<file path="src/rtl/mem_defs_pkg.sv">
`default_nettype none
// +----------------------------------------------------------------------+
// | Package : mem_defs                                                   |
// | Shared encodings for the data-memory access controller: size codes,  |
// | read/write strobe values, FSM states and small size helpers.         |
// | Revision: 1.0                                                        |
// +----------------------------------------------------------------------+
package mem_defs;

  localparam logic [1:0] SIZE_WORD = 2'b00;
  localparam logic [1:0] SIZE_BYTE = 2'b01;
  localparam logic [1:0] SIZE_HALF = 2'b10;
  localparam logic [1:0] SIZE_RSVD = 2'b11;

  localparam logic RW_READ  = 1'b1;
  localparam logic RW_WRITE = 1'b0;

  typedef enum logic [1:0] {
    IDLE         = 2'd0,
    ACCESS       = 2'd1,
    RESP         = 2'd2,
    ACCESS_SPLIT = 2'd3
  } state_t;

  // Number of bytes touched by an access; the reserved code touches none.
  function automatic logic [2:0] size_bytes(input logic [1:0] size);
    case (size)
      SIZE_WORD: return 3'd4;
      SIZE_HALF: return 3'd2;
      SIZE_BYTE: return 3'd1;
      default:   return 3'd0;
    endcase
  endfunction

  // Keeps only the right-justified bits that belong to the access size.
  function automatic logic [31:0] size_mask(input logic [1:0] size);
    case (size)
      SIZE_BYTE: return 32'h0000_00FF;
      SIZE_HALF: return 32'h0000_FFFF;
      default:   return 32'hFFFF_FFFF;
    endcase
  endfunction

endpackage
`default_nettype wire

</file>
<file path="src/rtl/mem_access_ctrl_load_extend.sv">
`default_nettype none
// +----------------------------------------------------------------------+
// | Module  : load_extend                                                |
// | Zero- or sign-extends right-justified byte/halfword load data;       |
// | words pass through unchanged.                                        |
// | Revision: 1.0                                                        |
// +----------------------------------------------------------------------+
module load_extend
  import mem_defs::*;
(
  input  logic [31:0] i_data,
  input  logic [1:0]  i_size,
  input  logic        i_signed,
  output logic [31:0] o_data
);

  // Select the extension from the access size and signedness.
  always_comb begin
    o_data = i_data;
    case (i_size)
      SIZE_BYTE: o_data = i_signed ? {{24{i_data[7]}}, i_data[7:0]}
                                   : {24'b0, i_data[7:0]};
      SIZE_HALF: o_data = i_signed ? {{16{i_data[15]}}, i_data[15:0]}
                                   : {16'b0, i_data[15:0]};
      default:   o_data = i_data;
    endcase
  end

endmodule
`default_nettype wire

</file>
<file path="src/rtl/mem_access_ctrl.sv">
`default_nettype none
// +----------------------------------------------------------------------+
// | Module  : mem_access_ctrl                                            |
// | Single-outstanding load/store initiator for the big-endian 256-byte  |
// | data memory: legality check, timed memory access, extended response. |
// | Option  : MISALIGN_SPLIT_EN - misaligned in-range half/word accesses |
// |           run as sequential byte accesses instead of erroring.       |
// | Revision: 1.0                                                        |
// +----------------------------------------------------------------------+
module mem_access_ctrl
  import mem_defs::*;
#(
  parameter int MEM_LATENCY = 1,
  parameter int MEM_BYTES   = 256
) (
  input  logic        clk,
  input  logic        reset_n,
  input  logic        req_valid,
  output logic        req_ready,
  input  logic        req_write,
  input  logic [1:0]  req_size,
  input  logic        req_signed,
  input  logic [31:0] req_addr,
  input  logic [31:0] req_wdata,
  output logic        resp_valid,
  input  logic        resp_ready,
  output logic [31:0] resp_rdata,
  output logic        resp_err,
  output logic [31:0] mem_addr,
  output logic [31:0] mem_wdata,
  output logic [1:0]  mem_size,
  output logic        mem_en,
  output logic        mem_rw,
  input  logic [31:0] mem_rdata
);

  localparam int CW = (MEM_LATENCY > 1) ? $clog2(MEM_LATENCY) : 1;

  state_t        r_state, w_state_nxt;
  logic [CW-1:0] r_lat;
  logic [1:0]    r_size;
  logic          r_write;
  logic          r_signed;
  logic [31:0]   r_rdata;
  logic          r_err;
  logic [31:0]   r_mem_addr;
  logic [31:0]   r_mem_wdata;
  logic [1:0]    r_mem_size;
  logic          r_mem_rw;

  logic          w_accept;
  logic [2:0]    w_nbytes;
  logic [32:0]   w_end;
  logic          w_rsvd;
  logic          w_misal;
  logic          w_range;
  logic          w_err;
  logic          w_lat_last;
  logic [31:0]   w_ext_data;

  assign w_accept   = req_valid && req_ready;
  assign w_nbytes   = size_bytes(req_size);
  assign w_end      = {1'b0, req_addr} + {30'b0, w_nbytes};
  assign w_rsvd     = (req_size == SIZE_RSVD);
  assign w_misal    = ((req_size == SIZE_WORD) && (req_addr[1:0] != 2'b00)) ||
                      ((req_size == SIZE_HALF) && req_addr[0]);
  assign w_range    = (w_end > 33'(MEM_BYTES));
  assign w_lat_last = (r_lat == CW'(MEM_LATENCY - 1));

  load_extend u_ext (
    .i_data   (mem_rdata),
    .i_size   (r_size),
    .i_signed (r_signed),
    .o_data   (w_ext_data)
  );

`ifdef MISALIGN_SPLIT_EN
  logic          w_split;
  logic [1:0]    w_blast;
  logic [31:0]   w_split_ext;
  logic [1:0]    r_bidx;
  logic [1:0]    r_blast;
  logic          r_gap;
  logic [23:0]   r_asm;
  logic [31:0]   r_wdata;

  // Byte k of a store, counted from the most significant byte of the size.
  function automatic logic [7:0] split_byte(input logic [31:0] d,
                                            input logic [1:0]  last,
                                            input logic [1:0]  k);
    logic [4:0] sh;
    sh = {2'(last - k), 3'b000};
    return 8'(d >> sh);
  endfunction

  assign w_split = w_misal && !w_rsvd && !w_range;
  assign w_err   = w_rsvd || w_range;
  assign w_blast = 2'(w_nbytes - 3'd1);

  // Earlier bytes are more significant: shift them up as each byte lands.
  load_extend u_ext_split (
    .i_data   ({r_asm, mem_rdata[7:0]}),
    .i_size   (r_size),
    .i_signed (r_signed),
    .o_data   (w_split_ext)
  );

  // Split-access bookkeeping: byte index, inter-byte gap and assembly.
  always_ff @(posedge clk or negedge reset_n) begin
    if (!reset_n) begin
      r_bidx  <= 2'd0;
      r_blast <= 2'd0;
      r_gap   <= 1'b0;
      r_asm   <= 24'd0;
      r_wdata <= 32'd0;
    end else if (r_state == IDLE) begin
      if (w_accept) begin
        r_bidx  <= 2'd0;
        r_blast <= w_blast;
        r_gap   <= 1'b0;
        r_asm   <= 24'd0;
        r_wdata <= req_wdata & size_mask(req_size);
      end
    end else if (r_state == ACCESS_SPLIT) begin
      if (r_gap) begin
        r_gap  <= 1'b0;
        r_bidx <= r_bidx + 2'd1;
      end else if (w_lat_last) begin
        r_asm <= {r_asm[15:0], mem_rdata[7:0]};
        r_gap <= (r_bidx != r_blast);
      end
    end
  end
`else
  assign w_err = w_rsvd || w_misal || w_range;
`endif

  // State register.
  always_ff @(posedge clk or negedge reset_n) begin
    if (!reset_n) r_state <= IDLE;
    else          r_state <= w_state_nxt;
  end

  // Next-state decode and handshake/strobe outputs.
  always_comb begin
    w_state_nxt = r_state;
    req_ready   = 1'b0;
    resp_valid  = 1'b0;
    mem_en      = 1'b0;
    case (r_state)
      IDLE: begin
        req_ready = 1'b1;
        if (w_accept) begin
          if (w_err) w_state_nxt = RESP;
`ifdef MISALIGN_SPLIT_EN
          else if (w_split) w_state_nxt = ACCESS_SPLIT;
`endif
          else w_state_nxt = ACCESS;
        end
      end
      ACCESS: begin
        mem_en = 1'b1;
        if (w_lat_last) w_state_nxt = RESP;
      end
      RESP: begin
        resp_valid = 1'b1;
        if (resp_ready) w_state_nxt = IDLE;
      end
      ACCESS_SPLIT: begin
`ifdef MISALIGN_SPLIT_EN
        mem_en = !r_gap;
        if (!r_gap && w_lat_last && (r_bidx == r_blast)) w_state_nxt = RESP;
`else
        w_state_nxt = IDLE;
`endif
      end
      default: w_state_nxt = IDLE;
    endcase
  end

  // Request capture, access timing and response data.
  always_ff @(posedge clk or negedge reset_n) begin
    if (!reset_n) begin
      r_lat       <= '0;
      r_size      <= SIZE_WORD;
      r_write     <= 1'b0;
      r_signed    <= 1'b0;
      r_rdata     <= 32'd0;
      r_err       <= 1'b0;
      r_mem_addr  <= 32'd0;
      r_mem_wdata <= 32'd0;
      r_mem_size  <= SIZE_WORD;
      r_mem_rw    <= RW_READ;
    end else begin
      case (r_state)
        IDLE: begin
          if (w_accept) begin
            r_lat       <= '0;
            r_size      <= req_size;
            r_write     <= req_write;
            r_signed    <= req_signed;
            r_rdata     <= 32'd0;
            r_err       <= w_err;
            r_mem_addr  <= req_addr;
            r_mem_size  <= req_size;
            r_mem_rw    <= req_write ? RW_WRITE : RW_READ;
            r_mem_wdata <= req_wdata & size_mask(req_size);
`ifdef MISALIGN_SPLIT_EN
            if (w_split) begin
              r_mem_size  <= SIZE_BYTE;
              r_mem_wdata <= {24'b0, split_byte(req_wdata & size_mask(req_size),
                                                w_blast, 2'd0)};
            end
`endif
          end
        end
        ACCESS: begin
          if (w_lat_last) begin
            r_lat <= '0;
            if (!r_write) r_rdata <= w_ext_data;
          end else begin
            r_lat <= r_lat + CW'(1);
          end
        end
`ifdef MISALIGN_SPLIT_EN
        ACCESS_SPLIT: begin
          if (r_gap) begin
            r_mem_addr  <= r_mem_addr + 32'd1;
            r_mem_wdata <= {24'b0, split_byte(r_wdata, r_blast, r_bidx + 2'd1)};
          end else if (w_lat_last) begin
            r_lat <= '0;
            if ((r_bidx == r_blast) && !r_write) r_rdata <= w_split_ext;
          end else begin
            r_lat <= r_lat + CW'(1);
          end
        end
`endif
        default: begin
        end
      endcase
    end
  end

  assign resp_rdata = r_rdata;
  assign resp_err   = r_err;
  assign mem_addr   = r_mem_addr;
  assign mem_wdata  = r_mem_wdata;
  assign mem_size   = r_mem_size;
  assign mem_rw     = r_mem_rw;

endmodule
`default_nettype wire
</file>
<file path="config.mk">
export PLATFORM = asap7
export DESIGN_NAME = mem_access_ctrl
export DESIGN_NICKNAME = d
export VERILOG_FILES = /design/src/rtl/mem_defs_pkg.sv /design/src/rtl/mem_access_ctrl_load_extend.sv /design/src/rtl/mem_access_ctrl.sv
export SDC_FILE = /design/constraint.sdc
export NUM_CORES = 1
export LEC_CHECK = 0
export BUFFER_PORTS_ARGS = -buffer_cell BUFx2_ASAP7_75t_R
export CORE_MARGIN = 2
export CORE_UTILIZATION = 55
export CORNER = TC
export DETAILED_ROUTE_END_ITERATION = 6
export PLACE_DENSITY_LB_ADDON = 0.25
export SLEW_MARGIN = 10
export SYNTH_ARGS = -nofsm -noshare
export SYNTH_HDL_FRONTEND = slang
export SYNTH_SLANG_ARGS = --single-unit
</file>
<file path="constraint.sdc">
# times in ps, capacitances in fF
create_clock -name clk -period 725 [get_ports clk]
set_clock_uncertainty 15 [all_clocks]
set_input_delay 0 -clock clk [delete_from_list [all_inputs] [get_ports clk]]
set_output_delay 0 -clock clk [all_outputs]
set_load 0.5 [all_outputs]
</file>
==> Flow_metrics.wiki, run 1 <==
{| class="wikitable"
! Metric !! Value
|-
| Maximum vdd ir drop || 2.307 mV
|-
| Number of max-cap violations || 0
|-
| Most area-consuming cells after synthesis || DFFASRHQNx1, AO21x1, INVx1
|-
| Vias per Instance || 7.220
|-
| Diode count || 0
|-
| Crit Path Max Fanout || 11
|-
| Register bit count reported by yosys || 104
|-
| Post-CTS setup buffer count || 0
|-
| Initial Util || 0.5736
|-
| DP Wirelength || 1647 µm
|-
| Core area || 138.6 µm²
|-
| Data arrival time of the critical path || 549 ps
|-
| Synth Flop Type || DFFASRHQNx1
|-
| Total overflow reported by the global router || 0
|-
| Cell with the biggest individual delay on the critical path || AND3x1
|-
| Synth Warn # || 1
|-
| Delay of the slowest cell on the worst path || 61 ps
|-
| Capturing element type of the critical path || flop
|-
| Post-Route Setup TNS || 0 ps
|-
| Vias in the first global route || 7,388
|-
| Number of distinct library cells after synthesis || 36
|-
| Number of placed cells counting well taps || 943
|-
| Number of antenna-violating nets in the routed design || 0
|-
| Skew-Pair Late Insertion Delay || 70 ps
|-
| Reg-to-Reg Start || r_state[0]
|-
| Async set-reset flop share out of synthesis || 1.000
|-
| Die Area || 256.6 µm²
|-
| CTS buffer count || 9
|-
| Fraction of layout cells with a size suffix above 1 || 0.5499
|-
| Cells after Synth || 574
|-
| Class of the worst hold path || in -> reg
|-
| Final Net Count || 1,342
|-
| Pin count of the biggest net entering global routing || 61
|-
| Post-synth top area share || 0.4961
|-
| Fin. max-slew vios || 0
|-
| Crit share post-route || 0.6886
|-
| Cell area after synthesis || 79.48 µm²
|-
| Floorplan row count || 43
|-
| Start-to-end type of the worst setup path || in -> reg
|-
| Fmax || 2003 MHz
|-
| Final core utilization || 0.9301
|-
| Register clock-pin slew on the reported worst setup and hold paths || 34 ps
|-
| DRC violation count after routing || 0
|-
| Drt first-iter violations || 334
|-
| Crit path required time || 774 ps
|-
| Global-route wire length before repair || 3973 µm
|-
| Startpoint of the most critical hold path || req_wdata[7]
|-
| Total leakage power || 98.89 nW
|-
| Clk sink count || 104
|-
| Routed vias || 9,588
|-
| CTS tree || built
|-
| Share of synthesized area occupied by flip-flops and latches || 0.4961
|-
| CP top delay family || simple AND/OR/NAND/NOR gates
|-
| CP dominant cell by count || BUFx2
|-
| Routed length per instance || 2.636 µm
|-
| Cell at the root of the clock tree || BUFx4
|-
| Result of the run || finished clean
|-
| Final hold vios || 0
|-
| Floorplan die width || 16.02 µm
|-
| Routability-driven placement congestion ratio || 0.5728
|-
| Headroom to the max-slew limit || 0.3422
|-
| Die Ht || 16.02 µm
|-
| Count of input and output buffers || 206
|-
| Number of buffers between clock root and the deepest sink || 2
|-
| Transition time at the pin with the least slew margin || 210.5 ps
|-
| Sort of element at the start of the critical path || input port
|-
| Non-filler instance count after layout || 1,328
|-
| Max H-tree Level || 3
|-
| Layout-stage area growth over the synthesis result || 62.15%
|-
| Buffers and inverters on the worst path || 5
|-
| Top-level I/O count || 207
|-
| Largest area contributor in the synthesized netlist || DFFASRHQNx1
|-
| Number of detailed-routing iterations run before antenna repair || 4
|-
| Critical path origin || req_size[1]
|-
| Endpoints failing setup || 0
|-
| Post-synthesis average cell area || 0.1385 µm²
|-
| Cell area power density || 4252 nW/µm²
|-
| Cells traversed along the worst timing path || BUFx2 > BUFx2 > INVx1 > NAND2x1 > OAI21x1 > AND2x2 > FAx1 > INVx1 > AND3x1 > AND5x1 > XOR2x2 > OR5x1 > OR5x1 > OR4x1 > AO22x2 > BUFx2
|-
| Global router's overall resource usage || 0.1199
|-
| Shortest clock period the worst path allows after layout || 499.2 ps
|-
| Aggregate routed wire length || 3500 µm
|-
| RSZ-0062 raised after global routing || no
|}
power by group:
group | total [W] | leakage (nW) | switching [W] | internal (W)
logic | 0.000249 | 80.0 | 0.000117 | 0.000132
registers | 0.000195 | 16.5 | 0.0000188 | 0.000177
clock network | 0.000104 | 2.36 | 0.0000651 | 0.0000389
final cells by class:
class	count	area, µm²
clock inverters	5	0.9623
multi-input cells	317	32.43
clock buffers	11	1.327
inverters	123	5.380
tie cells	104	4.549
repair buffers	578	42.30
fillers	351	9.681
flip-flops and latches	104	39.42
well taps	86	2.508
metal layers:
| layer | share of wire | wire length, µm | vias up | track usage |
|---|---|---|---|---|
| M3 | 0.50 | 1748 | 1445 | 0.2467 |
| M4 | 0.18 | 624 | 258 | 0.04224 |
| M6 | 0.0014 | 5 | 6 | 0 |
| M2 | 0.24 | 838 | 4735 | 0.2326 |
| M5 | 0.078 | 272 | 8 | 0.06615 |
| M7 | 0.0029 | 10 | - | 0 |
| M1 | - | - | 3136 | - |
path summary, 6_finish.rpt:
| path | slack [ps] | to | cells past startpoint |
|---|---|---|---|
| setup / recovery | 226 | r_state[1] | 16 |
| min in group asynchronous | 13 | mem_addr[10] | 7 |
| setup reg to reg | 325 | mem_wdata[17] | 6 |
| hold reg to reg | 53 | resp_rdata[14] | 2 |
| max in group asynchronous | 607 | mem_rw | 7 |
| hold / removal | 0.6 | mem_wdata[7] | 6 |
worst min-delay path: stages:
cell    delay, ps
BUFx2          16
BUFx2          18
BUFx2          17
AND2x2         19
BUFx2          18
AO21x1         17
registers in the layout, summed over array words and instances, names as in the netlist:
| register | cells |
|---|---|
| mem_rw | 1 |
| mem_size | 2 |
| mem_addr | 32 |
| r_write | 1 |
| r_state | 2 |
| r_signed | 1 |
| mem_wdata | 32 |
| resp_rdata | 32 |
| resp_err | 1 |
cells by family (layout without fill, tap and decap cells):
kind of cell               after synthesis  count (layout)  synth area share
AOI/OAI and AO/OA                      152             152            0.1974
adders and majority gates                1               1          0.002568
and+or+nand+nor                        152             152            0.1838
buffers and inverters                  152             717           0.09540
DFF                                    104             104            0.4961
xor gates and xnor gates                12              12           0.02422
other                                    1             104         0.0005504
layout by cell type (no fill, tap or decap), drive strengths merged, types with 2 or more instances in the layout:
master     instances
AND2              54
AND3              41
AND4              13
AND5               9
AO21              89
AO22              18
AO32              25
AOI21              3
AOI211             2
BUF              589
CKINVDC            2
DFFASRHQN        104
INV              126
NAND2             12
NAND3              3
NOR2               4
OA21               7
OAI21              4
OR2                6
OR3                3
OR4                3
OR5                4
TIEHI            104
XNOR2              6
XOR2               6
cells in the mapped netlist, types with 7 or more instances:
library cell and number:
DFFASRHQNx1 104, AO22x1 17, INVx1 123, AO21x1 89, AO32x1 25, AND2x2 54, AND3x1 39, BUFx2 27
AND4x1 12, NAND2x1 12, AND5x1 8, OA21x2 7
through the flow:
stage | power (W) | hold slack, ps | setup slack [ps] | cell area, µm²
5_1_grt | 0.0005600 | 0.3007 | 225.8 | 128.9
3_5_place_dp | 0.0003645 | 8.851 | 224.6 | 99.58
4_1_cts | 0.0004930 | -46.36 | 280.2 | 116.2
6_report | 0.0005479 | 0.5960 | 225.8 | 128.9
2_1_floorplan | 0.0002983 | -41.67 | 282.9 | 83.98
3_3_place_gp | 0.0003614 | 8.177 | 236.3 | 99.58
what timing repair did:
action / in CTS / in global routing
setup endpoints to repair: 0 / 0
endpoints found under the hold margin: 163 / 71
hold buffers: 195 / 174
Note: power is estimated with default switching activity, not from simulation.
==> run 2: changes to the inputs <==
CORE_UTILIZATION = 52   (was 55)
clock period = 510 ps   (was 725 ps; I/O delays follow)
==> run 2 against run 1 <==
Worst setup slack worse by 160 ps. Clock power increased by 26%. Register-to-register slack worse by 180 ps. Core utilization shrank 6.5 points. Non-clock buffer count up 6. Design area about the same. Total power rose by 37%. Global-route usage is 1.5 points lower. Sequential power grew 38%. Sequential share of layout area is essentially flat. Critical path type unchanged.
==> Flow_metrics.wiki, run 2 (same netlist as run 1, synthesis figures left out) <==
{| class="wikitable"
! Metric !! Value
|-
| Total leakage power || 99.02 nW
|-
| Transition time at the pin with the least slew margin || 187.1 ps
|-
| Diode count || 0
|-
| Headroom to the max-slew limit || 0.4152
|-
| CTS tree || built
|-
| Cell area power density || 5830 nW/µm²
|-
| Crit Path Max Fanout || 10
|-
| Area occupied by registers || 39.42 µm²
|-
| Number of placed cells counting well taps || 950
|-
| Maximum vdd ir drop || 2.127 mV
|-
| Number of buffers between clock root and the deepest sink || 2
|-
| Sort of element at the start of the critical path || input port
|-
| Final hold vios || 0
|-
| Number of antenna-violating nets in the routed design || 0
|-
| Number of detailed-routing iterations run before antenna repair || 4
|-
| DRC violation count after routing || 0
|-
| Global-route wire length before repair || 3605 µm
|-
| Register clock-pin slew on the reported worst setup and hold paths || 29 ps
|-
| Fmax || 2254 MHz
|-
| Leading cell types in the layout, fill and taps excluded || BUFx2, INVx1, DFFASRHQNx1, TIEHIx1, AO21x1
|-
| Pin count of the biggest net entering global routing || 69
|-
| Clk sink count || 104
|-
| Routed vias || 8,799
|-
| Delay of the slowest cell on the worst path || 56 ps
|-
| Cell with the biggest individual delay on the critical path || AND3x1
|-
| Layout-stage area growth over the synthesis result || 62.10%
|-
| Place WS || 34.54 ps
|-
| Routed length per instance || 2.189 µm
|-
| DP Wirelength || 1665 µm
|-
| Core area || 148.9 µm²
|-
| Aggregate routed wire length || 2929 µm
|-
| Die Ht || 16.36 µm
|-
| Result of the run || finished clean
|-
| Post-layout total power || 0.0007511 W
|-
| Area used by multi-input combinational logic || 32.43 µm²
|-
| Data arrival time of the critical path || 492 ps
|-
| Class of the worst hold path || in -> reg
|-
| Routability-driven placement congestion ratio || 0.5858
|-
| Crit path required time || 558 ps
|-
| Final worst-path setup slack || 66.28 ps
|-
| Capturing element type of the critical path || flop
|-
| Die Area || 267.7 µm²
|-
| M3 layer wire length in the routed design || 1531 µm
|-
| Vias per Instance || 6.576
|-
| Initial Util || 0.5336
|-
| Highest routing layer actually used || M5
|-
| Global router's overall resource usage || 0.1049
|-
| Vias in the first global route || 7,088
|-
| Filler cell count in the final layout || 512
|-
| CP dominant cell by count || BUFx2
|-
| Fraction of layout cells with a size suffix above 1 || 0.5521
|-
| Final Net Count || 1,348
|-
| Post-CTS setup buffer count || 0
|-
| Start-to-end type of the worst setup path || in -> reg
|-
| Cells traversed along the worst timing path || BUFx2 > BUFx2 > INVx1 > NAND2x1 > OAI21x1 > AND2x2 > FAx1 > INVx1 > AND3x1 > AND5x1 > XOR2x2 > OR5x1 > OR5x1 > OR4x1 > AO22x2 > BUFx2
|-
| Top-level I/O count || 207
|-
| Post-Route Setup TNS || 0 ps
|-
| Number of max-cap violations || 0
|-
| Floorplan die width || 16.36 µm
|-
| M4 WL || 424 µm
|-
| Cell at the root of the clock tree || BUFx4
|-
| Max H-tree Level || 3
|-
| Total overflow reported by the global router || 0
|-
| Crit share post-route || 0.8700
|-
| Endpoints failing setup || 0
|-
| Floorplan row count || 45
|-
| Non-filler instance count after layout || 1,338
|-
| Hold-fix buffer count after cts || 196
|-
| Count of input and output buffers || 206
|-
| Drt first-iter violations || 307
|-
| Commonest non-fill, non-tap cell in the layout || BUFx2
|-
| CTS buffer count || 9
|-
| Shortest clock period the worst path allows after layout || 443.7 ps
|-
| Wire length on M2 || 796 µm
|-
| Skew-Pair Late Insertion Delay || 66 ps
|-
| RSZ-0062 raised after global routing || no
|-
| Fin. max-slew vios || 0
|}
==> run 2: cell types whose count changed in the layout (fill, tap and decap cells not counted), sizes merged <==
cell	change
BUF	+7
CKINVDC	-2
INV	+1
==> run 2: critical path: cells and delay by family <==
| family | cells | cell delay [ps] |
|---|---|---|
| AND/OR/NAND/NOR | 7 | 281 |
| buffers and inverters | 5 | 116 |
| AO/OA/AOI/OAI | 2 | 41 |
| XOR/XNOR | 1 | 28 |
| adder cells (fa/ha/maj) | 1 | 20 |
==> run 2: layout make-up <==
cell class / count / area share
Clock buffer: 12 / 0.009620
Clock inverter: 4 / 0.002716
Inverter: 123 / 0.04176
Multi-Input combinational cell: 317 / 0.2517
Sequential cell: 104 / 0.3060
Tap cell: 90 / 0.02037
Tie cell: 104 / 0.03531
Timing Repair Buffer: 584 / 0.3325
==> run 2: final timing paths <==
kind / startpoint / endpoint / slack (ps) / cells after the start
min in group asynchronous: reset_n / mem_rw / 9 / 7
worst max register to register: r_state[0] / mem_wdata[30] / 147 / 6
worst min register to register: mem_addr[20] / mem_addr[20] / 53 / 2
max in group asynchronous: reset_n / resp_rdata[15] / 385 / 8
worst min-delay path: req_addr[20] / r_state[0] / 0.8 / 6
worst max-delay path: req_size[0] / r_state[1] / 66 / 16
==> run 2: stage by stage <==
stage	util	hold slack (ps)	instance area [µm²]
final	0.8650	0.8428	128.8
after global routing	0.8650	-0.2427	128.8
after CTS	0.7789	-45.56	116.0
after detailed placement	0.6716	8.561	100.0
after global placement	0.6716	8.277	100.0
after floorplan	-	-41.67	83.98
==> run 2: per-layer routing <==
layer,GRT usage,vias up
M1,-,3148
M4,0.03507,183
M7,0,-
M5,0.04351,0
M2,0.2129,4491
M6,0,0
M3,0.2206,977
==> run 2: power by group <==
group	switching, W	internal (W)
combinational	0.000161	0.000189
sequential	0.0000191	0.000251
clock	0.0000841	0.0000464
==> run 3: changes to the inputs <==
CORE_UTILIZATION = 30   (was 52)
==> run 3 against run 2 <==
Total power down 0.72%. Count of clock-buffer cells in the layout fell by 2. Clock power rose by 5%. Non-clock buffer count up 5. Sequential cell count unchanged. Design area is 1.4% higher. Critical path type unchanged. Largest power group unchanged.
==> Flow_metrics.wiki, run 3 (same netlist as run 1, synthesis figures left out) <==
{| class="wikitable"
! Metric !! Value
|-
| Result of the run || finished clean
|-
| CP top delay family || simple AND/OR/NAND/NOR gates
|-
| Total overflow reported by the global router || 0
|-
| Global router's overall resource usage || 0.06943
|-
| DRC violation count after routing || 0
|-
| Core area || 258.1 µm²
|-
| Vias in the first global route || 6,727
|-
| Crit Path Max Fanout || 10
|-
| Floorplan die width || 20.28 µm
|-
| Routed length per instance || 1.915 µm
|-
| Start-to-end type of the worst setup path || in -> reg
|-
| Routed vias || 8,190
|-
| Commonest non-fill, non-tap cell in the layout || BUFx2
|-
| Vias per Instance || 5.974
|-
| Drt first-iter violations || 228
|-
| Leading cell types in the layout, fill and taps excluded || BUFx2, INVx1, DFFASRHQNx1, TIEHIx1, AO21x1
|-
| Cell with the biggest individual delay on the critical path || AND3x1
|-
| Final Net Count || 1,353
|-
| Sort of element at the start of the critical path || input port
|-
| DP Wirelength || 1743 µm
|-
| Number of antenna-violating nets in the routed design || 0
|-
| Final core utilization || 0.5061
|-
| Number of detailed-routing iterations run before antenna repair || 4
|-
| Routability-driven placement congestion ratio || 0.5508
|-
| Top-level I/O count || 207
|-
| Number of buffers between clock root and the deepest sink || 2
|-
| Class of the worst hold path || in -> reg
|-
| Fraction of layout cells with a size suffix above 1 || 0.5539
|-
| Count of input and output buffers || 206
|-
| Post-Route Setup TNS || 0 ps
|-
| Diode count || 0
|-
| CP dominant cell by count || BUFx2
|-
| Initial Util || 0.3080
|-
| Crit path required time || 559 ps
|-
| Delay of the slowest cell on the worst path || 57 ps
|-
| Cells traversed along the worst timing path || BUFx2 > BUFx2 > INVx1 > NAND2x1 > OAI21x1 > AND2x2 > FAx1 > INVx1 > AND3x1 > AND5x1 > XOR2x2 > OR5x1 > OR5x1 > OR4x1 > AO22x2 > BUFx2
|-
| Headroom to the max-slew limit || 0.5748
|-
| Shortest clock period the worst path allows after layout || 445.1 ps
|-
| Cell at the root of the clock tree || BUFx4
|-
| Fmax || 2247 MHz
|-
| Skew-Pair Late Insertion Delay || 68 ps
|-
| Floorplan row count || 59
|-
| Layout-stage area growth over the synthesis result || 64.34%
|-
| Filler cell count in the final layout || 1,307
|-
| Transition time at the pin with the least slew margin || 136.1 ps
|-
| Area used by multi-input combinational logic || 32.43 µm²
|-
| RSZ-0062 raised after global routing || no
|-
| Data arrival time of the critical path || 495 ps
|-
| Endpoints failing setup || 0
|-
| CTS tree || built
|-
| Post-CTS setup buffer count || 0
|-
| CTS buffer count || 9
|-
| Buffers and inverters on the worst path || 5
|-
| Aggregate routed wire length || 2625 µm
|-
| Area occupied by registers || 39.42 µm²
|-
| Crit share post-route || 0.8728
|-
| Pin count of the biggest net entering global routing || 70
|-
| Capturing element type of the critical path || flop
|-
| Max H-tree Level || 3
|-
| Cell area power density || 5709 nW/µm²
|-
| Clk sink count || 104
|-
| Number of max-cap violations || 0
|-
| Register clock-pin slew on the reported worst setup and hold paths || 31 ps
|-
| Global-route wire length before repair || 3667 µm
|-
| Final hold vios || 0
|-
| Fin. max-slew vios || 0
|-
| Die Area || 411.1 µm²
|-
| Hold-fix buffer count after cts || 200
|-
| Maximum vdd ir drop || 1.595 mV
|-
| Die Ht || 20.28 µm
|-
| Total leakage power || 99.83 nW
|}
==> run 3: changes by cell type in the layout (fill, tap and decap cells not counted), sizes merged <==
cell	change
CKINVDC	+2
BUF	+3
==> run 3: worst reg2reg max path: cells and delay by family (launching register included) <==
| family | cells | stage delay (ps) |
|---|---|---|
| AO/OA/AOI/OAI | 2 | 76 |
| AND/OR/NAND/NOR | 2 | 99 |
| flip-flops | 1 | 76 |
| buffers and inverters | 3 | 59 |
==> run 3: final cells by class <==
class | instances | share of cell area
repair buffers | 589 | 0.3312
clock buffers | 10 | 0.008372
well taps | 118 | 0.02635
clock inverters | 6 | 0.007926
multi-input cells | 317 | 0.2483
inverters | 123 | 0.04119
flip-flops and latches | 104 | 0.3019
tie cells | 104 | 0.03483
==> run 3: metal layers <==
metal  wire (µm)  GRT usage
M7             0          0
M6             0          0
M5           145    0.02483
M4           311    0.03373
M3          1231     0.1304
M2           937     0.1527
==> run 3: power by group <==
group / total, W / switching [W] / internal (W)
Sequential: 0.000270 / 0.0000192 / 0.000251
Combinational: 0.000338 / 0.000148 / 0.000190
Clock: 0.000137 / 0.0000910 / 0.0000463
Total: 0.000746 / 0.000258 / 0.000488
==> run 3: path summary, 6_finish.rpt <==
path                           startpoint             end  slack [ps]  cells after the start
setup / recovery              req_size[0]      r_state[1]          65                     16
hold / removal               req_addr[31]    mem_addr[31]           4                      6
setup reg to reg               r_state[0]   resp_rdata[2]         171                      7
hold reg to reg            resp_rdata[12]  resp_rdata[12]          52                      2
max in group asynchronous         reset_n   resp_rdata[8]         380                      8
min in group asynchronous         reset_n          mem_rw           5                      7
==> run 3: metrics by stage <==
stage / setup WS [ps] / hold slack, ps / power, W / cells / area [µm²]
floorplan: 67.91 / -41.67 / 0.0004240 / 677 / 83.98
global placement: 37.47 / 8.237 / 0.0005222 / 978 / 100.9
detailed placement: 31.02 / 8.639 / 0.0005224 / 978 / 100.9
CTS: 87.97 / -79.50 / 0.0007048 / 1194 / 117.7
global route: 53.12 / 0.09339 / 0.0007777 / 1371 / 130.6
finish: 64.89 / 3.526 / 0.0007457 / 1371 / 130.6
